--- src/rtl/dot_product_ctrl.sv ---
// ---------------------------------------------------------------------------
// dot_product_ctrl
//
// Runs one signed dot product over two external sync-read memories (A and B)
// that share a single element address. On start it reads elements
// 0..N-1, one per cycle. It multiplies each returned pair and adds the
// product into a ripple-carry accumulator built from full-adder cells. The
// sum is then offered on a valid/ready result port. Only one job can be in
// flight at a time.
//
// Ports
//   clk           clock, rising edge
//   rst           asynchronous active-high reset
//   start         job request, only looked at while idle
//   len           element count, captured with start (clamped to LEN_MAX)
//   busy          high whenever the controller is not idle
//   mem_rd_en     read strobe to both memories
//   mem_addr      element index shared by both memories
//   a_data        A element, valid the cycle after a read strobe
//   b_data        B element, valid the cycle after a read strobe
//   result        signed dot product (wraps modulo 2^ACC_W)
//   result_valid  result available
//   result_ready  consumer accepts the result
// ---------------------------------------------------------------------------
module dot_product_ctrl #(
    parameter int DATA_W  = 8,
    parameter int LEN_MAX = 16,
    parameter int ACC_W   = 20,
    localparam int ADDR_W = $clog2(LEN_MAX),
    localparam int LEN_W  = $clog2(LEN_MAX + 1)
) (
    input  logic              clk,
    input  logic              rst,
    input  logic              start,
    input  logic [LEN_W-1:0]  len,
    output logic              busy,
    output logic              mem_rd_en,
    output logic [ADDR_W-1:0] mem_addr,
    input  logic [DATA_W-1:0] a_data,
    input  logic [DATA_W-1:0] b_data,
    output logic [ACC_W-1:0]  result,
    output logic              result_valid,
    input  logic              result_ready
);

    typedef enum logic [1:0] {
        IDLE  = 2'd0,
        RUN   = 2'd1,
        DRAIN = 2'd2,
        DONE  = 2'd3
    } state_t;

    state_t             state_reg;
    logic [ACC_W-1:0]   acc_reg;
    logic [ADDR_W-1:0]  last_addr_reg;
    // Delayed read strobe: high exactly when a_data/b_data carry a fresh pair.
    logic               rd_d_reg;

    logic [LEN_W-1:0]          len_clamped;
    logic signed [2*DATA_W-1:0] prod;
    logic [ACC_W-1:0]          prod_ext;
    logic [ACC_W-1:0]          sum;

    assign len_clamped = (len > LEN_W'(LEN_MAX)) ? LEN_W'(LEN_MAX) : len;

    assign prod     = $signed(a_data) * $signed(b_data);
    assign prod_ext = {{(ACC_W - 2*DATA_W){prod[2*DATA_W-1]}}, prod};

    // Ripple-carry adder acc_reg + prod_ext. Every bit except the MSB is a
    // full-adder cell with a carry out. The MSB carry out is dropped because
    // the sum wraps modulo 2^ACC_W.
    genvar gi;
    generate
        for (gi = 0; gi < ACC_W - 1; gi++) begin : g_fa
            logic cin;
            logic cout;
            if (gi == 0) begin : g_lsb
                assign cin = 1'b0;
            end else begin : g_chain
                assign cin = g_fa[gi-1].cout;
            end
            assign sum[gi] = acc_reg[gi] ^ prod_ext[gi] ^ cin;
            assign cout    = (acc_reg[gi] & prod_ext[gi]) |
                             (acc_reg[gi] & cin) |
                             (prod_ext[gi] & cin);
        end
    endgenerate

    assign sum[ACC_W-1] = acc_reg[ACC_W-1] ^ prod_ext[ACC_W-1] ^ g_fa[ACC_W-2].cout;

    always_ff @(posedge clk or posedge rst) begin
        if (rst) begin
            state_reg     <= IDLE;
            acc_reg       <= '0;
            last_addr_reg <= '0;
            rd_d_reg      <= 1'b0;
            busy          <= 1'b0;
            mem_rd_en     <= 1'b0;
            mem_addr      <= '0;
            result        <= '0;
            result_valid  <= 1'b0;
        end else begin
            rd_d_reg <= mem_rd_en;
            case (state_reg)
                IDLE: begin
                    if (start) begin
                        busy <= 1'b1;
                        if (len == '0) begin
                            // Empty job: report zero without touching memory.
                            result       <= '0;
                            result_valid <= 1'b1;
                            state_reg    <= DONE;
                        end else begin
                            last_addr_reg <= ADDR_W'(len_clamped - 1'b1);
                            acc_reg       <= '0;
                            mem_addr      <= '0;
                            mem_rd_en     <= 1'b1;
                            state_reg     <= RUN;
                        end
                    end
                end
                RUN: begin
                    if (rd_d_reg) begin
                        acc_reg <= sum;
                    end
                    if (mem_addr == last_addr_reg) begin
                        mem_rd_en <= 1'b0;
                        state_reg <= DRAIN;
                    end else begin
                        mem_addr <= mem_addr + ADDR_W'(1);
                    end
                end
                DRAIN: begin
                    // The pair for the last address arrives now. The read
                    // issued before it guarantees rd_d_reg is high here.
                    acc_reg      <= sum;
                    result       <= sum;
                    result_valid <= 1'b1;
                    state_reg    <= DONE;
                end
                DONE: begin
                    if (result_ready) begin
                        result_valid <= 1'b0;
                        busy         <= 1'b0;
                        state_reg    <= IDLE;
                    end
                end
                default: state_reg <= IDLE;
            endcase
        end
    end

endmodule

--- config.mk ---
export PLATFORM = asap7
export DESIGN_NAME = dot_product_ctrl
export DESIGN_NICKNAME = d
export VERILOG_FILES = /design/src/rtl/dot_product_ctrl.sv
export SDC_FILE = /design/constraint.sdc
export NUM_CORES = 1
export LEC_CHECK = 0
export ABC_AREA = 1
export BUFFER_PORTS_ARGS = -buffer_cell BUFx2_ASAP7_75t_R
export CAP_MARGIN = 20
export CELL_PAD_IN_SITES_DETAIL_PLACEMENT = 1
export CELL_PAD_IN_SITES_GLOBAL_PLACEMENT = 2
export CORE_MARGIN = 1
export CORE_UTILIZATION = 40
export CORNER = BC
export DETAILED_ROUTE_END_ITERATION = 8
export PLACE_DENSITY_LB_ADDON = 0.3
export SYNTH_ARGS = -nofsm -noshare
export SYNTH_HDL_FRONTEND = slang
export SYNTH_SLANG_ARGS = --single-unit
--- constraint.sdc ---
# times in ps, capacitances in fF
create_clock -name clk -period 915 [get_ports clk]
set_input_delay 45.75 -clock clk [delete_from_list [all_inputs] [get_ports clk]]
set_output_delay 45.75 -clock clk [all_outputs]
set_load 2 [all_outputs]
--- asap7_excerpts/config.mk ---
# From asap7/config.mk (excerpt)
# The design's config.mk overrides what is set with ?=.
export DONT_USE_CELLS          = *x1p*_ASAP7* *xp*_ASAP7*
export DONT_USE_CELLS          += SDF* ICG*
export MIN_ROUTING_LAYER       ?= M2
export MIN_CLK_ROUTING_LAYER   ?= M4
export MAX_ROUTING_LAYER       ?= M7
--- asap7_excerpts/tech.lef ---
# From asap7/lef/asap7_tech_1x_201209.lef (excerpt)
LAYER M1
  TYPE ROUTING ;
  DIRECTION VERTICAL ;
  PITCH 0.036 ;
  WIDTH 0.018 ;
END M1
LAYER M2
  TYPE ROUTING ;
  DIRECTION HORIZONTAL ;
  WIDTH 0.018 ;
  PITCH 0.045 0.036 ;
END M2
LAYER M3
  TYPE ROUTING ;
  DIRECTION VERTICAL ;
  PITCH 0.036 ;
  WIDTH 0.018 ;
END M3
LAYER M4
  TYPE ROUTING ;
  DIRECTION HORIZONTAL ;
  PITCH 0.048 ;
  WIDTH 0.024 ;
END M4
LAYER M5
  TYPE ROUTING ;
  DIRECTION VERTICAL ;
  PITCH 0.048 ;
  WIDTH 0.024 ;
END M5
LAYER M6
  TYPE ROUTING ;
  DIRECTION HORIZONTAL ;
  PITCH 0.064 ;
  WIDTH 0.032 ;
END M6
LAYER M7
  TYPE ROUTING ;
  DIRECTION VERTICAL ;
  PITCH 0.064 ;
  WIDTH 0.032 ;
  TYPE ROUTING ;
  DIRECTION VERTICAL ;
END M7
# From asap7/lef/asap7sc7p5t_28_R_1x_220121a.lef (excerpt)
SITE asap7sc7p5t
  CLASS CORE ;
  SIZE 0.054 BY 0.270 ;
END asap7sc7p5t
--- asap7_excerpts/setRC.tcl ---
# From asap7/setRC.tcl (excerpt)
# kohm/um and fF/um, for estimates until the routed wires are extracted.
set_layer_rc -layer M2 -resistance 4.62311E-02 -capacitance 1.84542E-01
set_layer_rc -layer M3 -resistance 3.63251E-02 -capacitance 1.53955E-01
set_layer_rc -layer M4 -resistance 2.03083E-02 -capacitance 1.89434E-01
set_layer_rc -layer M5 -resistance 1.93005E-02 -capacitance 1.71593E-01
set_layer_rc -layer M6 -resistance 1.18619E-02 -capacitance 1.76146E-01
set_layer_rc -layer M7 -resistance 1.25311E-02 -capacitance 1.47030E-01
set_wire_rc -signal -resistance 3.23151E-02 -capacitance 1.73323E-01
set_wire_rc -clock -resistance 5.13971E-02 -capacitance 1.44549E-01
--- asap7_excerpts/cells.lib ---
/* An excerpt, not the whole library; the values are those that the flow read. Cells: for some kinds
   of gate, the type with the most total area after synthesis (run 1). It also covers part of the
   worst setup path after synthesis (run 1). Delay tables are given for some arcs of that path. All
   files have the units and conditions of the first. Other cells, attributes and tables are omitted.
   */
/* asap7/lib/NLDM/asap7sc7p5t_INVBUF_RVT_FF_nldm_220122.lib.gz */
library (asap7sc7p5t_INVBUF_RVT_FF_nldm_211120) {
  delay_model : table_lookup;
  capacitive_load_unit (1,ff);
  leakage_power_unit : "1pW";
  time_unit : "1ps";
  voltage_unit : "1V";
  input_threshold_pct_fall : 50;
  input_threshold_pct_rise : 50;
  nom_temperature : 0;
  nom_voltage : 0.77;
  output_threshold_pct_fall : 50;
  output_threshold_pct_rise : 50;
  slew_lower_threshold_pct_fall : 10;
  slew_lower_threshold_pct_rise : 10;
  slew_upper_threshold_pct_fall : 90;
  slew_upper_threshold_pct_rise : 90;
  operating_conditions (PVT_0P77V_0C) {
    process : 1;
    temperature : 0;
    voltage : 0.77;
  }
  lu_table_template (delay_template_7x7_x1) {
    variable_1 : input_net_transition;
    variable_2 : total_output_net_capacitance;
  }
  cell (INVx1_ASAP7_75t_R) {
    area : 0.04374;
    leakage_power () {
      value : 32.6162;
    }
    pin (Y) {
      direction : output;
      function : "!A";
      max_capacitance : 46.08;
      timing () {
        related_pin : "A";
        timing_sense : negative_unate;
        timing_type : combinational;
        cell_fall (delay_template_7x7_x1) {
          index_1 ("5, 10, 20, 40, 80, 160, 320");
          index_2 ("0.72, 1.44, 2.88, 5.76, 11.52, 23.04, 46.08");
          values ( \
            "4.69356, 6.37879, 9.72935, 16.3992, 29.7051, 56.2699, 109.458", \
            "5.91043, 7.93671, 11.3697, 17.9746, 31.2557, 57.8164, 110.967", \
            "7.4414, 10.1602, 14.3589, 21.2492, 34.4354, 61.0358, 114.182", \
            "9.35102, 13.0167, 18.6943, 27.2499, 40.9069, 67.4718, 120.526", \
            "11.6061, 16.525, 24.021, 35.6269, 53.035, 80.1167, 133.667", \
            "14.0438, 20.6049, 30.6629, 45.8437, 69.4384, 104.651, 159.314", \
            "15.9662, 24.7547, 38.2493, 58.9832, 90.5531, 137.12, 207.424" \
          );
        }
      }
    }
    pin (A) {
      direction : input;
      capacitance : 0.683716;
      rise_capacitance : 0.683678;
      fall_capacitance : 0.683716;
    }
  }
}
/* asap7/lib/NLDM/asap7sc7p5t_SIMPLE_RVT_FF_nldm_211120.lib.gz */
library (asap7sc7p5t_SIMPLE_RVT_FF_nldm_250407) {
  lu_table_template (delay_template_7x7) {
    variable_1 : input_net_transition;
    variable_2 : total_output_net_capacitance;
  }
  cell (FAx1_ASAP7_75t_R) {
    area : 0.20412;
    cell_leakage_power : 145.43;
    leakage_power () {
      value : 145.43;
    }
    pin (CON) {
      direction : output;
      function : "(!A * !B) + (!A * !CI) + (!B * !CI)";
      max_capacitance : 46.08;
    }
    pin (SN) {
      direction : output;
      function : "(A * B * !CI) + (A * !B * CI) + (!A * B * CI) + (!A * !B * !CI)";
      max_capacitance : 46.08;
    }
    pin (A) {
      direction : input;
      capacitance : 2.04328;
      rise_capacitance : 2.04328;
      fall_capacitance : 2.0414;
    }
    pin (B) {
      direction : input;
      capacitance : 2.24198;
      rise_capacitance : 2.23871;
      fall_capacitance : 2.24198;
    }
    pin (CI) {
      direction : input;
      capacitance : 1.65129;
      rise_capacitance : 1.64904;
      fall_capacitance : 1.65129;
    }
  }
  cell (NOR2x1_ASAP7_75t_R) {
    area : 0.08748;
    pin (Y) {
      direction : output;
      function : "(!A * !B)";
      max_capacitance : 46.08;
      timing () {
        related_pin : "B";
        timing_sense : negative_unate;
        timing_type : combinational;
        cell_fall (delay_template_7x7) {
          index_1 ("5, 10, 20, 40, 80, 160, 320");
          index_2 ("0.72, 1.44, 2.88, 5.76, 11.52, 23.04, 46.08");
          values ( \
            "5.76459, 7.58798, 11.061, 17.8188, 31.1867, 57.8425, 111.108", \
            "7.09374, 9.07232, 12.5792, 19.3799, 32.7821, 59.4597, 112.744", \
            "8.81029, 11.4265, 15.6103, 22.5113, 35.9617, 62.696, 115.993", \
            "11.1162, 14.5169, 20.0074, 28.5541, 42.3803, 69.1332, 122.453", \
            "14.1667, 18.6409, 25.8586, 37.1815, 54.4579, 82.1005, 135.469", \
            "18.2503, 24.149, 33.5791, 48.4299, 71.3225, 106.142, 161.47", \
            "23.5388, 31.4111, 43.8414, 63.4648, 93.5587, 139.744, 209.659" \
          );
        }
      }
    }
    pin (A) {
      direction : input;
      capacitance : 1.08944;
      rise_capacitance : 1.05275;
      fall_capacitance : 1.08944;
    }
    pin (B) {
      direction : input;
      capacitance : 1.10419;
      rise_capacitance : 1.10419;
      fall_capacitance : 1.10223;
    }
  }
  cell (XOR2x2_ASAP7_75t_R) {
    area : 0.16038;
    cell_leakage_power : 157.72;
    leakage_power () {
      value : 157.72;
    }
    pin (Y) {
      direction : output;
      function : "(A * !B) + (!A * B)";
      max_capacitance : 92.16;
    }
    pin (A) {
      direction : input;
      capacitance : 0.995826;
      rise_capacitance : 0.918719;
      fall_capacitance : 0.995826;
    }
    pin (B) {
      direction : input;
      capacitance : 1.08174;
      rise_capacitance : 1.08174;
      fall_capacitance : 1.0752;
    }
  }
}
/* asap7/lib/NLDM/asap7sc7p5t_SEQ_RVT_FF_nldm_220123.lib */
library (asap7sc7p5t_SEQ_RVT_FF_nldm_220123) {
  cell (DFFASRHQNx1_ASAP7_75t_R) {
    area : 0.37908;
    leakage_power () {
      value : 190.671;
    }
    pin (QN) {
      direction : output;
      function : "IQN";
      max_capacitance : 46.08;
    }
    pin (CLK) {
      direction : input;
      capacitance : 0.503152;
      rise_capacitance : 0.503152;
      fall_capacitance : 0.502958;
    }
    pin (D) {
      direction : input;
      capacitance : 0.623429;
      rise_capacitance : 0.623429;
      fall_capacitance : 0.620511;
    }
    pin (RESETN) {
      direction : input;
      capacitance : 0.802909;
      rise_capacitance : 0.802909;
      fall_capacitance : 0.800303;
    }
    pin (SETN) {
      direction : input;
      capacitance : 1.16446;
      rise_capacitance : 1.16211;
      fall_capacitance : 1.16446;
    }
    ff (IQN,IQNN) {
      clear : "!SETN";
      clocked_on : "CLK";
      next_state : "!D";
      preset : "!RESETN";
    }
  }
}
The excerpt's cells in the synthesized netlist (run 1)
{"lib_cell": "DFFASRHQNx1", "n": 54, "area_um2": 20.470}
{"lib_cell": "FAx1", "n": 63, "area_um2": 12.860}
{"lib_cell": "INVx1", "n": 185, "area_um2": 8.092}
{"lib_cell": "XOR2x2", "n": 38, "area_um2": 6.094}
{"lib_cell": "NOR2x1", "n": 43, "area_um2": 3.762}
{"lib_cell": "types not in the excerpt (33)", "n": 269, "area_um2": 28.110}
{"lib_cell": "total", "n": 652, "area_um2": 79.388}

Cell delays on the worst setup path before layout (run 1)
Ideal clock, no wire load.
{"block": "synth_path_start", "kind": "input port to flip-flop", "input_arrival_ps": 45.8}
{"lib_cell": "BUFx2", "pins": "A->Y", "edges": "fall->fall", "input_transition_ps": 0.0, "load_cap_fF": 8.71, "cell_delay_ps": 21.4}
{"lib_cell": "NAND2x1", "pins": "B->Y", "edges": "fall->rise", "input_transition_ps": 24.4, "load_cap_fF": 3.85, "cell_delay_ps": 21.2}
{"lib_cell": "XOR2x2", "pins": "B->Y", "edges": "rise->rise", "input_transition_ps": 29.2, "load_cap_fF": 1.65, "cell_delay_ps": 30.8}
{"lib_cell": "FAx1", "pins": "CI->SN", "edges": "rise->fall", "input_transition_ps": 9.9, "load_cap_fF": 2.09, "cell_delay_ps": 44.9}
{"lib_cell": "XOR2x2", "pins": "A->Y", "edges": "fall->rise", "input_transition_ps": 37.4, "load_cap_fF": 1.65, "cell_delay_ps": 31.3}
{"lib_cell": "FAx1", "pins": "CI->SN", "edges": "rise->rise", "input_transition_ps": 10.3, "load_cap_fF": 2.13, "cell_delay_ps": 44.1}
{"lib_cell": "NOR2x1", "pins": "A->Y", "edges": "rise->fall", "input_transition_ps": 48.6, "load_cap_fF": 1.65, "cell_delay_ps": 18.7}
{"lib_cell": "FAx1", "pins": "CI->CON", "edges": "fall->rise", "input_transition_ps": 21.1, "load_cap_fF": 0.68, "cell_delay_ps": 18.1}
{"lib_cell": "INVx1", "pins": "A->Y", "edges": "rise->fall", "input_transition_ps": 27.1, "load_cap_fF": 1.65, "cell_delay_ps": 11.9}
{"lib_cell": "FAx1", "pins": "CI->CON", "edges": "fall->rise", "input_transition_ps": 14.5, "load_cap_fF": 0.68, "cell_delay_ps": 16.1}
{"lib_cell": "INVx1", "pins": "A->Y", "edges": "rise->fall", "input_transition_ps": 25.7, "load_cap_fF": 1.65, "cell_delay_ps": 11.7}
{"lib_cell": "FAx1", "pins": "CI->CON", "edges": "fall->rise", "input_transition_ps": 14.2, "load_cap_fF": 0.68, "cell_delay_ps": 16.0}
{"lib_cell": "[... 11 more ...]"}
{"lib_cell": "FAx1", "pins": "CI->CON", "edges": "fall->rise", "input_transition_ps": 14.2, "load_cap_fF": 0.68, "cell_delay_ps": 16.0}
{"lib_cell": "INVx1", "pins": "A->Y", "edges": "rise->fall", "input_transition_ps": 25.6, "load_cap_fF": 1.65, "cell_delay_ps": 11.6}
{"lib_cell": "FAx1", "pins": "CI->CON", "edges": "fall->rise", "input_transition_ps": 14.2, "load_cap_fF": 0.68, "cell_delay_ps": 16.0}
{"lib_cell": "INVx1", "pins": "A->Y", "edges": "rise->fall", "input_transition_ps": 31.6, "load_cap_fF": 1.65, "cell_delay_ps": 12.6}
{"lib_cell": "FAx1", "pins": "CI->CON", "edges": "fall->rise", "input_transition_ps": 15.4, "load_cap_fF": 1.68, "cell_delay_ps": 21.7}
{"lib_cell": "NOR2x1", "pins": "B->Y", "edges": "rise->fall", "input_transition_ps": 35.4, "load_cap_fF": 4.34, "cell_delay_ps": 23.1}
{"lib_cell": "NOR2x2", "pins": "A->Y", "edges": "fall->rise", "input_transition_ps": 28.8, "load_cap_fF": 4.24, "cell_delay_ps": 15.3}
{"lib_cell": "INVx2", "pins": "A->Y", "edges": "rise->fall", "input_transition_ps": 20.1, "load_cap_fF": 1.24, "cell_delay_ps": 6.6}
{"lib_cell": "AOI21x1", "pins": "A1->Y", "edges": "fall->rise", "input_transition_ps": 7.7, "load_cap_fF": 1.70, "cell_delay_ps": 10.3}
{"lib_cell": "AO21x1", "pins": "B->Y", "edges": "rise->rise", "input_transition_ps": 18.2, "load_cap_fF": 0.92, "cell_delay_ps": 14.2}
{"lib_cell": "XOR2x2", "pins": "A->Y", "edges": "rise->fall", "input_transition_ps": 9.5, "load_cap_fF": 2.16, "cell_delay_ps": 21.4}
{"lib_cell": "OAI21x1", "pins": "A2->Y", "edges": "fall->rise", "input_transition_ps": 10.3, "load_cap_fF": 0.62, "cell_delay_ps": 8.6}
{"block": "synth_capture", "arrival_time_ps": 680.0, "required_time_ps": 899.6, "setup_slack_ps": 219.7}

==> results of run 1 <==
[power by group through the flow]
stage          logic, uW  registers, uW  clock network (uW)
6_report             792            180                48.6
4_1_cts              803            181                49.6
5_1_grt              845            183                51.7
2_1_floorplan        723            176                   0
3_3_place_gp         789            183                   0
3_5_place_dp         800            183                   0
[per-layer routing]
| metal | GRT usage | up-vias |
|---|---|---|
| M1 | - | 1938 |
| M2 | 0.159 | 2896 |
| M3 | 0.144 | 146 |
| M4 | 0.0114 | 15 |
| M5 | 0.0103 | 0 |
| M6 | 0 | 0 |
| M7 | 0 | - |
[final cells by class]
type,instances,share of cell area
multi-input combinational,385,0.553
inverter,189,0.0954
clock inverter,3,0.00846
timing repair buffer,52,0.0433
clock buffer,5,0.00581
tap,102,0.0338
sequential,54,0.233
tie,54,0.0269
[cells by family after synthesis]
logic type               after synthesis  synth area share
XOR/XNOR                              44            0.0891
other                                  1          0.000551
buffers and inverters                212             0.129
AO/OA/AOI/OAI                        105             0.154
adder cells (fa/ha/maj)               67             0.169
flip-flops                            54             0.258
AND/OR/NAND/NOR                      169             0.201
[cells in the mapped netlist (all sizes together), types with 3 or more instances]
master and instances:
AND3 11, AO32 17, AO22 17, NAND3 7
AOI21 22, AND2 47, XNOR2 5, FA 63
OAI21 19, NAND2 50, MAJ 4, XOR2 39
OR4 3, BUF 23, NOR2 46, DFFASRHQN 54
INV 189, OA21 5, OAI22 4, AO21 18
[final timing paths]
check	endpoint	cells past startpoint	slack [ps]	start
setup / recovery	acc_reg[18]	35	236	b_data[1]
hold reg to reg	rd_d_reg	1	35	mem_rd_en
max in group asynchronous	last_addr_reg[1]	3	849	rst
min in group asynchronous	busy	3	27	rst
hold / removal	busy	2	14	start
setup reg to reg	acc_reg[18]	35	324	acc_reg[0]
[stage by stage]
step	power, uW	instance area, sq um	cells	utilization	setup WS (ps)
finish	1020	87.9	844	0.455	236
global route	1080	87.9	844	0.455	201
CTS	1030	87.9	844	0.455	231
detailed placement	983	86.6	836	0.448	184
global placement	972	86.6	836	0.448	192
floorplan	900	81.7	705	-	220
[worst register-to-register path, delay by kind of cell (launching register included)]
kind,cells,stage delay (ps)
adder cells (fa/ha/maj),14,250
buffers and inverters,14,168
XOR/XNOR,1,22
flip-flops,1,43
AO/OA/AOI/OAI,3,36
AND/OR/NAND/NOR,3,57
==> results.py, run 1 <==
metrics = {
    "power_and_ir_drop": {
        "netSwitchingFraction": 0.493,
        "max-vdd-ir-drop_mv": 3.33,
        "p_leak_uw": 0.0481,
        "seq_power_share": 0.177,
        "power_frac_clock": 0.048,
        "p_switching_uw": 503,
        "internal-power_uw": 517,
        "p_comb_frac": 0.776,
        "cellPowerDensity_nw_per_um2": 11600,
    },
    "clocking": {
        "cts_tree": "built",
        "cts_buffers": 5,
        "clock_path_buffers": 2,
        "cts_root_buffer": "BUFx4",
        "post-cts-setup-buffers": 0,
        "htreeDepth": 2,
        "cts.clk_slew.worst_paths_ps": 24,
        "cts_num_sinks": 54,
        "cts_resized": 0,
        "ctsHoldBuffers": 0,
        "clk_latency_ps": 47,
    },
    "timing": {
        "max_freq_ghz": 1.47,
        "period_share": 0.742,
        "whs_ps": 14.0,
        "slew_headroom": 0.580,
        "setup_tns_ps": 0,
        "finalCriticalPeriod_ps": 679,
        "maxSlewViolCount": 0,
        "worst_slew_pin_slew_ps": 134,
        "rsz0062_at_grt": "false",
        "hold_viol_final": 0,
        "final-setup-viol-count": 0,
        "finClkSkew_ps": 4.87,
    },
    "final_layout": {
        "fillers": 1339,
        "antenna_cells": 0,
        "final_common_cell": "INVx1",
        "nets": 829,
        "seqCellArea_sq_um": 20.5,
        "multi_input_area_sq_um": 48.7,
        "final_cell_mix": "185 x INVx1, 63 x FAx1, 54 x DFFASRHQNx1, 54 x TIEHIx1, 51 x BUFx2",
        "areaGrowthSynthToFinish_pct": 10.7,
        "drive_above_1_share": 0.229,
    },
    "yosys": {
        "synth_top_cell_by_area": "DFFASRHQNx1",
        "syn_area_sq_um": 79.4,
        "synthCells": 652,
        "async_flop_share": 1.00,
        "ys.warnings.count": 1,
        "synthTopCellsByArea": "DFFASRHQNx1 26%, FAx1 16%, INVx1 10%",
        "synth.distinct_cells": 38,
        "synth_top_flop_cell": "DFFASRHQNx1",
        "yosysTopAreaCellShare": 0.258,
        "yosysSeqAreaShare": 0.258,
        "ys_ff_latch": 54,
        "syn_avg_cell_area_sq_um": 0.122,
    },
    "run": {
        "drv_cap": 0,
    },
    "route": {
        "dr.first_iter.drc_count": 124,
        "dr.max_layer_used": "M5",
        "wl_m2_um": 553,
        "vias": 4995,
        "wl_m3_um": 696,
        "wl_per_cell_um": 1.58,
        "drc": 0,
        "wl_um": 1340,
        "drt_first_pass_iters": 4,
        "viasPerCell": 5.92,
        "detail-route-antenna-nets": 0,
        "m4_wirelength_um": 66,
    },
    "setup_path": {
        "end_kind": "register",
        "crit_family": "adder cells",
        "cp.required_ps": 946,
        "cp_slowest_cell": "FAx1",
        "critPathKind": "input port to register",
        "cpPeakStageDelay_ps": 47,
        "path_buf_inv": 12,
        "cp_max_fo": 10,
        "crit_arrival_ps": 710,
        "cp_common_cell": "FAx1",
        "cp-start-kind": "input port",
    },
    "die": {
        "die_height_um": 16.1,
        "io_pins": 52,
        "die_w_um": 16.1,
        "core_sq_um": 193,
        "dieArea_sq_um": 259,
        "start_util": 0.411,
        "core.rowCount": 51,
    },
    "grt": {
        "grt_pass1_wl_um": 2370,
        "grt_max_degree": 55,
        "grt-ovfl-total": 0,
        "grtUsageTotal": 0.0672,
        "grt_pass1_vias": 5121,
    },
    "min_path": {
        "hp-class": "input port to register",
    },
    "place": {
        "post-dp-hpwl_um": 1170,
        "gp_congestion": 0.581,
        "numPortBuffers": 51,
    },
    "run_status": {
        "status": "finished, final reports clean",
    },
}
Power figures use the tool's default switching activity.
==> run 2, diff against run 1 <==
--- a/config.mk
+++ b/config.mk
@@ -5,13 +5,13 @@
 export SDC_FILE = /design/constraint.sdc
 export NUM_CORES = 1
 export LEC_CHECK = 0
-export ABC_AREA = 1
+export ABC_AREA = 0
 export BUFFER_PORTS_ARGS = -buffer_cell BUFx2_ASAP7_75t_R
 export CAP_MARGIN = 20
 export CELL_PAD_IN_SITES_DETAIL_PLACEMENT = 1
 export CELL_PAD_IN_SITES_GLOBAL_PLACEMENT = 2
 export CORE_MARGIN = 1
-export CORE_UTILIZATION = 40
+export CORE_UTILIZATION = 37
 export CORNER = BC
 export DETAILED_ROUTE_END_ITERATION = 8
 export PLACE_DENSITY_LB_ADDON = 0.3
==> constraint.sdc (replaced) <==
# times in ps, capacitances in fF
create_clock -name clk -period 550 [get_ports clk]
set_input_delay 27.5 -clock clk [delete_from_list [all_inputs] [get_ports clk]]
set_output_delay 27.5 -clock clk [all_outputs]
set_load 2 [all_outputs]
==> results.py, run 2 <==
metrics = {
    "timing": {
        "max_freq_ghz": 1.58,
        "worst_slack_ps": -84.0,
        "finClkSkew_ps": 4.30,
        "slew_headroom": 0.327,
        "setup_tns_ps": -789,
        "rsz0062_at_grt": "true",
        "finalCriticalPeriod_ps": 634,
        "period_share": 1.15,
        "final-setup-viol-count": 12,
        "worst_slew_pin_slew_ps": 215,
        "maxSlewViolCount": 0,
        "hold_viol_final": 0,
    },
    "yosys": {
        "syn_area_sq_um": 77.2,
        "async_flop_share": 1.00,
        "yosysSeqAreaShare": 0.265,
        "synthTopCellsByArea": "DFFASRHQNx1 27%, FAx1 17%, INVx1 8.3%",
        "synth_top_flop_cell": "DFFASRHQNx1",
        "ys_top_cells_by_count": "146 x INVx1, 63 x FAx1, 55 x AND2x2, 54 x DFFASRHQNx1, 36 x OAI22x1",
        "synthCells": 597,
        "yosysTopAreaCellShare": 0.265,
        "ys.warnings.count": 1,
        "syn_avg_cell_area_sq_um": 0.129,
        "synth_top_cell_by_area": "DFFASRHQNx1",
        "synth.most_common_cell": "INVx1",
        "ys_ff_latch": 54,
        "synth.distinct_cells": 46,
    },
    "die": {
        "start_util": 0.375,
        "core_sq_um": 206,
        "core.rowCount": 53,
        "die_w_um": 16.4,
        "dieArea_sq_um": 270,
        "die_height_um": 16.4,
        "io_pins": 52,
    },
    "route": {
        "detail-route-antenna-nets": 0,
        "viasPerCell": 6.03,
        "drt_first_pass_iters": 6,
        "dr.first_iter.drc_count": 168,
        "wl_um": 1520,
        "drc": 0,
        "vias": 5274,
        "m4_wirelength_um": 79,
        "wl_m2_um": 570,
        "wl_per_cell_um": 1.73,
        "wl_m3_um": 840,
    },
    "setup_path": {
        "cp_common_cell": "FAx1",
        "path_depth": 35,
        "crit_arrival_ps": 666,
        "cp_slowest_cell": "FAx1",
        "critPathKind": "input port to register",
        "cp.required_ps": 582,
        "ff2ff_path_depth": 33,
        "end_kind": "register",
        "path_buf_inv": 14,
        "cp_max_fo": 5,
        "crit_family": "adder cells",
        "cpPeakStageDelay_ps": 30,
        "cp-start-kind": "input port",
    },
    "final_layout": {
        "final_util": 0.458,
        "final_cell_mix": "146 x INVx1, 84 x BUFx3, 63 x FAx1",
        "final_common_cell": "INVx1",
        "nets": 856,
        "antenna_cells": 0,
        "drive_above_1_share": 0.386,
        "fillers": 1400,
        "areaGrowthSynthToFinish_pct": 21.9,
    },
    "min_path": {
        "hold_depth": 3,
        "hp-class": "input port to register",
    },
    "clocking": {
        "cts_buffers": 5,
        "cts_tree": "built",
        "htreeDepth": 2,
        "clk_latency_ps": 46,
        "cts.clk_slew.worst_paths_ps": 24,
        "cts_root_buffer": "BUFx4",
        "ctsHoldBuffers": 0,
        "clock_path_buffers": 2,
        "cts_num_sinks": 54,
    },
    "place": {
        "dp_slack_ps": -149,
        "gp_congestion": 0.544,
        "post-dp-hpwl_um": 1310,
        "numPortBuffers": 51,
    },
    "grt": {
        "grt-ovfl-total": 0,
        "grt_pass1_vias": 5568,
        "grt_max_degree": 55,
        "grtUsageTotal": 0.0733,
        "grt_pass1_wl_um": 2630,
    },
    "run": {
        "drv_cap": 0,
    },
    "power_and_ir_drop": {
        "max-vdd-ir-drop_mv": 6.46,
        "cellPowerDensity_nw_per_um2": 19300,
        "p_leak_uw": 0.0562,
    },
    "run_status": {
        "violations": "setup timing",
        "status": "finished, violations left",
    },
}
-- run 2: cell count changes after synthesis, sizes merged, moves of 11 or more --
cell | before | now
AND4 | 1 | 12
AO22 | 17 | 1
AO32 | 17 | 1
INV | 189 | 148
NAND2 | 50 | 19
NOR2 | 46 | 16
OAI22 | 4 | 36
XNOR2 | 5 | 32
XOR2 | 39 | 14
-- run 2: cells by family after synthesis --
| family | after synthesis | share of synthesized area |
|---|---|---|
| simple gates | 147 | 0.176 |
| flops | 54 | 0.265 |
| compound gates | 101 | 0.162 |
| fa+ha+maj | 70 | 0.179 |
| buf+inv | 178 | 0.121 |
| xor+xnor | 46 | 0.0967 |
| other cells | 1 | 0.000567 |
-- run 2: area by class of cell --
type / instances / area [sq um] / share of cell area
clock buffers: 5 / 0.510 / 0.00542
clock inverters: 3 / 0.496 / 0.00527
inverters: 148 / 6.55 / 0.0696
multi-input cells: 364 / 47.9 / 0.509
flip-flops and latches: 54 / 20.5 / 0.218
well taps: 106 / 3.09 / 0.0329
tie cells: 54 / 2.36 / 0.0251
repair buffers: 141 / 12.7 / 0.135
-- run 2: power by group --
| group | leakage (uW) | total (uW) | internal [uW] | switching, uW |
|---|---|---|---|---|
| logic | 0.0494 | 1410 | 686 | 724 |
| registers | 0.00614 | 323 | 252 | 70.6 |
| clock network | 0.000605 | 79.2 | 26.5 | 52.7 |
| total | 0.0562 | 1810 | 965 | 848 |
-- run 2: worst register-to-register path, delay by kind of cell (launching register included) --
kind,cells,stage delay [ps]
fa+ha+maj,14,247
buf+inv,13,170
simple gates,4,81
flops,1,46
compound gates,2,35
-- run 2: path summary, 6_finish.rpt --
kind                               from  slack [ps]          endpoint
setup / recovery              b_data[1]         -84       acc_reg[19]
min in group asynchronous           rst           5  last_addr_reg[2]
max in group asynchronous           rst         496       acc_reg[14]
hold / removal             result_ready           2      state_reg[0]
hold reg to reg               result[0]          39         result[0]
setup reg to reg             acc_reg[0]         -41       acc_reg[19]
-- run 2: timing repair --
action | 4_1_cts | 5_1_grt
gates resized for setup | 30 | 0
pin swaps | 32 | 13
setup endpoints to repair | 12 | 14
setup buffers | 9 | 0
-- run 2: stage by stage --
step / instances / power [uW] / cell area, sq um / hold WS, ps
global route: 875 / 1890 / 94.1 / 1.28
finish: 875 / 1810 / 94.1 / 1.71
floorplan: 650 / 1400 / 80.6 / 37.3
detailed placement: 858 / 1680 / 91.1 / 38.8
CTS: 875 / 1830 / 94.1 / 1.97
global placement: 857 / 1660 / 90.9 / 38.2
-- run 2: per-layer routing --
layer / GRT usage / vias to the layer above / share of wire
M1: - / 1990 / -
M2: 0.163 / 3082 / 0.38
M3: 0.166 / 174 / 0.55
M4: 0.0115 / 28 / 0.052
M5: 0.0127 / 0 / 0.017
M6: 0 / 0 / 0
M7: 0 / - / 0
==> run 3, diff against run 2 <==
--- a/config.mk
+++ b/config.mk
@@ -10,11 +10,13 @@
 export CAP_MARGIN = 20
 export CELL_PAD_IN_SITES_DETAIL_PLACEMENT = 1
 export CELL_PAD_IN_SITES_GLOBAL_PLACEMENT = 2
+export CORE_ASPECT_RATIO = 1.1
 export CORE_MARGIN = 1
 export CORE_UTILIZATION = 37
 export CORNER = BC
+export CTS_CLUSTER_DIAMETER = 10
 export DETAILED_ROUTE_END_ITERATION = 8
-export PLACE_DENSITY_LB_ADDON = 0.3
+export PLACE_DENSITY_LB_ADDON = 0.1
 export SYNTH_ARGS = -nofsm -noshare
 export SYNTH_HDL_FRONTEND = slang
 export SYNTH_SLANG_ARGS = --single-unit
==> results.py, run 3 (synthesis gave the netlist of run 2 again) <==
metrics = {
    "clocking": {
        "cts.clk_slew.worst_paths_ps": 24,
        "cts_buffers": 5,
        "cts_tree": "built",
        "cts_num_sinks": 54,
        "cts_root_buffer": "BUFx4",
        "clock_path_buffers": 2,
        "clk_latency_ps": 46,
        "htreeDepth": 2,
    },
    "power_and_ir_drop": {
        "p_leak_uw": 0.0561,
        "cellPowerDensity_nw_per_um2": 19000,
        "total_power_uw": 1780,
        "max-vdd-ir-drop_mv": 5.52,
    },
    "setup_path": {
        "cp_common_cell": "FAx1",
        "cp_slowest_cell": "XOR2x2",
        "cp_max_fo": 6,
        "critPathKind": "input port to register",
        "r2r_start": "acc_reg[0]",
        "end_kind": "register",
        "reg2reg_to": "acc_reg[19]",
        "r2r_slack_ps": -50,
        "crit_arrival_ps": 667,
        "cpPeakStageDelay_ps": 32,
        "cp-start-kind": "input port",
        "ff2ff_path_depth": 32,
        "cp-endpoint": "acc_reg[19]",
        "setup.worst_path.start": "a_data[4]",
        "cp.required_ps": 581,
    },
    "route": {
        "dr.first_iter.drc_count": 113,
        "wl_per_cell_um": 1.72,
        "m4_wirelength_um": 58,
        "drt_first_pass_iters": 3,
        "dr.max_layer_used": "M5",
        "detail-route-antenna-nets": 0,
        "vias": 5185,
        "drc": 0,
        "wl_m2_um": 572,
        "wl_um": 1510,
        "wl_m3_um": 850,
        "viasPerCell": 5.91,
    },
    "grt": {
        "grtUsageTotal": 0.0720,
        "grt-ovfl-total": 0,
        "grt_pass1_vias": 5362,
        "grt_max_degree": 55,
        "grt_pass1_wl_um": 2600,
    },
    "die": {
        "core_sq_um": 204,
        "die_w_um": 15.8,
        "core.rowCount": 55,
        "die_height_um": 17.1,
        "dieArea_sq_um": 270,
        "io_pins": 52,
        "start_util": 0.379,
    },
    "timing": {
        "worst_slack_ps": -85.4,
        "finClkSkew_ps": 3.92,
        "rsz0062_at_grt": "true",
        "maxSlewViolCount": 0,
        "finalCriticalPeriod_ps": 635,
        "max_freq_ghz": 1.57,
        "final-setup-viol-count": 12,
        "worst_slew_pin_slew_ps": 216,
        "hold_viol_final": 0,
        "period_share": 1.16,
        "slew_headroom": 0.327,
    },
    "min_path": {
        "hold_depth": 3,
        "hp-class": "input port to register",
    },
    "final_layout": {
        "nets": 855,
        "final_cell_mix": "146 x INVx1, 88 x BUFx3, 63 x FAx1",
        "final_common_cell": "INVx1",
        "antenna_cells": 0,
        "drive_above_1_share": 0.387,
        "areaGrowthSynthToFinish_pct": 21.7,
    },
    "run_status": {
        "violations": "setup timing",
        "status": "finished, violations left",
    },
    "place": {
        "gp_congestion": 0.531,
        "numPortBuffers": 51,
        "dp_slack_ps": -146,
        "post-dp-hpwl_um": 1290,
    },
    "run": {
        "drv_cap": 0,
    },
}
## run 3: changes by cell type in the layout (fill, tap and decap cells not counted), sizes merged
cell / before / now
CKINVDC: 1 / 0
## run 3: how the worst min path moves through the flow
stage,start,end,slack (ps)
finish,result_ready,state_reg[0],2
global route,result_ready,state_reg[0],3
CTS,result_ready,state_reg[0],2
detailed placement,mem_rd_en,rd_d_reg,38
global placement,mem_rd_en,rd_d_reg,37
floorplan,result[18],result[18],37
## run 3: power by group
part	internal, uW	switching, uW	leakage [uW]
clock	37.1	50.8	0.000756
combinational	659	713	0.0492
sequential	252	72.0	0.00614
total	948	836	0.0561
## run 3: layout make-up
cell class | count | area (sq um)
fillers | 1380 | 110
multi-input cells | 364 | 47.9
flip-flops and latches | 54 | 20.5
repair buffers | 140 | 12.5
inverters | 148 | 6.55
well taps | 110 | 3.21
tie cells | 54 | 2.36
clock buffers | 6 | 0.744
clock inverters | 2 | 0.190
## run 3: critical path: cells and delay by family
family	cells	cell delay, ps
AOI/OAI and AO/OA	2	36
xor gates and xnor gates	4	108
adders and majority gates	12	244
buffers and inverters	11	143
and+or+nand+nor	5	101
## run 3: layer usage
| layer | GRT usage | vias up |
|---|---|---|
| M7 | 0 | - |
| M3 | 0.165 | 117 |
| M4 | 0.0103 | 26 |
| M1 | - | 1991 |
| M5 | 0.0158 | 0 |
| M2 | 0.155 | 3051 |
| M6 | 0 | 0 |
## run 3: through the flow
stage / utilization / setup TNS, ps / cells / hold WS [ps] / instance area, sq um
6_report: 0.461 / -794 / 878 / 2.19 / 93.9
5_1_grt: 0.461 / -1194 / 878 / 3.36 / 93.9
4_1_cts: 0.460 / -848 / 877 / 2.08 / 93.7
3_5_place_dp: 0.447 / -1683 / 862 / 37.7 / 91.1
3_3_place_gp: 0.447 / -1632 / 861 / 37.3 / 91.0
2_1_floorplan: - / -1281 / 650 / 37.3 / 80.6
## run 3: timing repair
action                                  CTS  global route
hold buffers                              0             0
endpoints found under the setup margin   12            14
setup buffers                             7             1
gates resized for setup                  30             2
pin swaps                                35             6
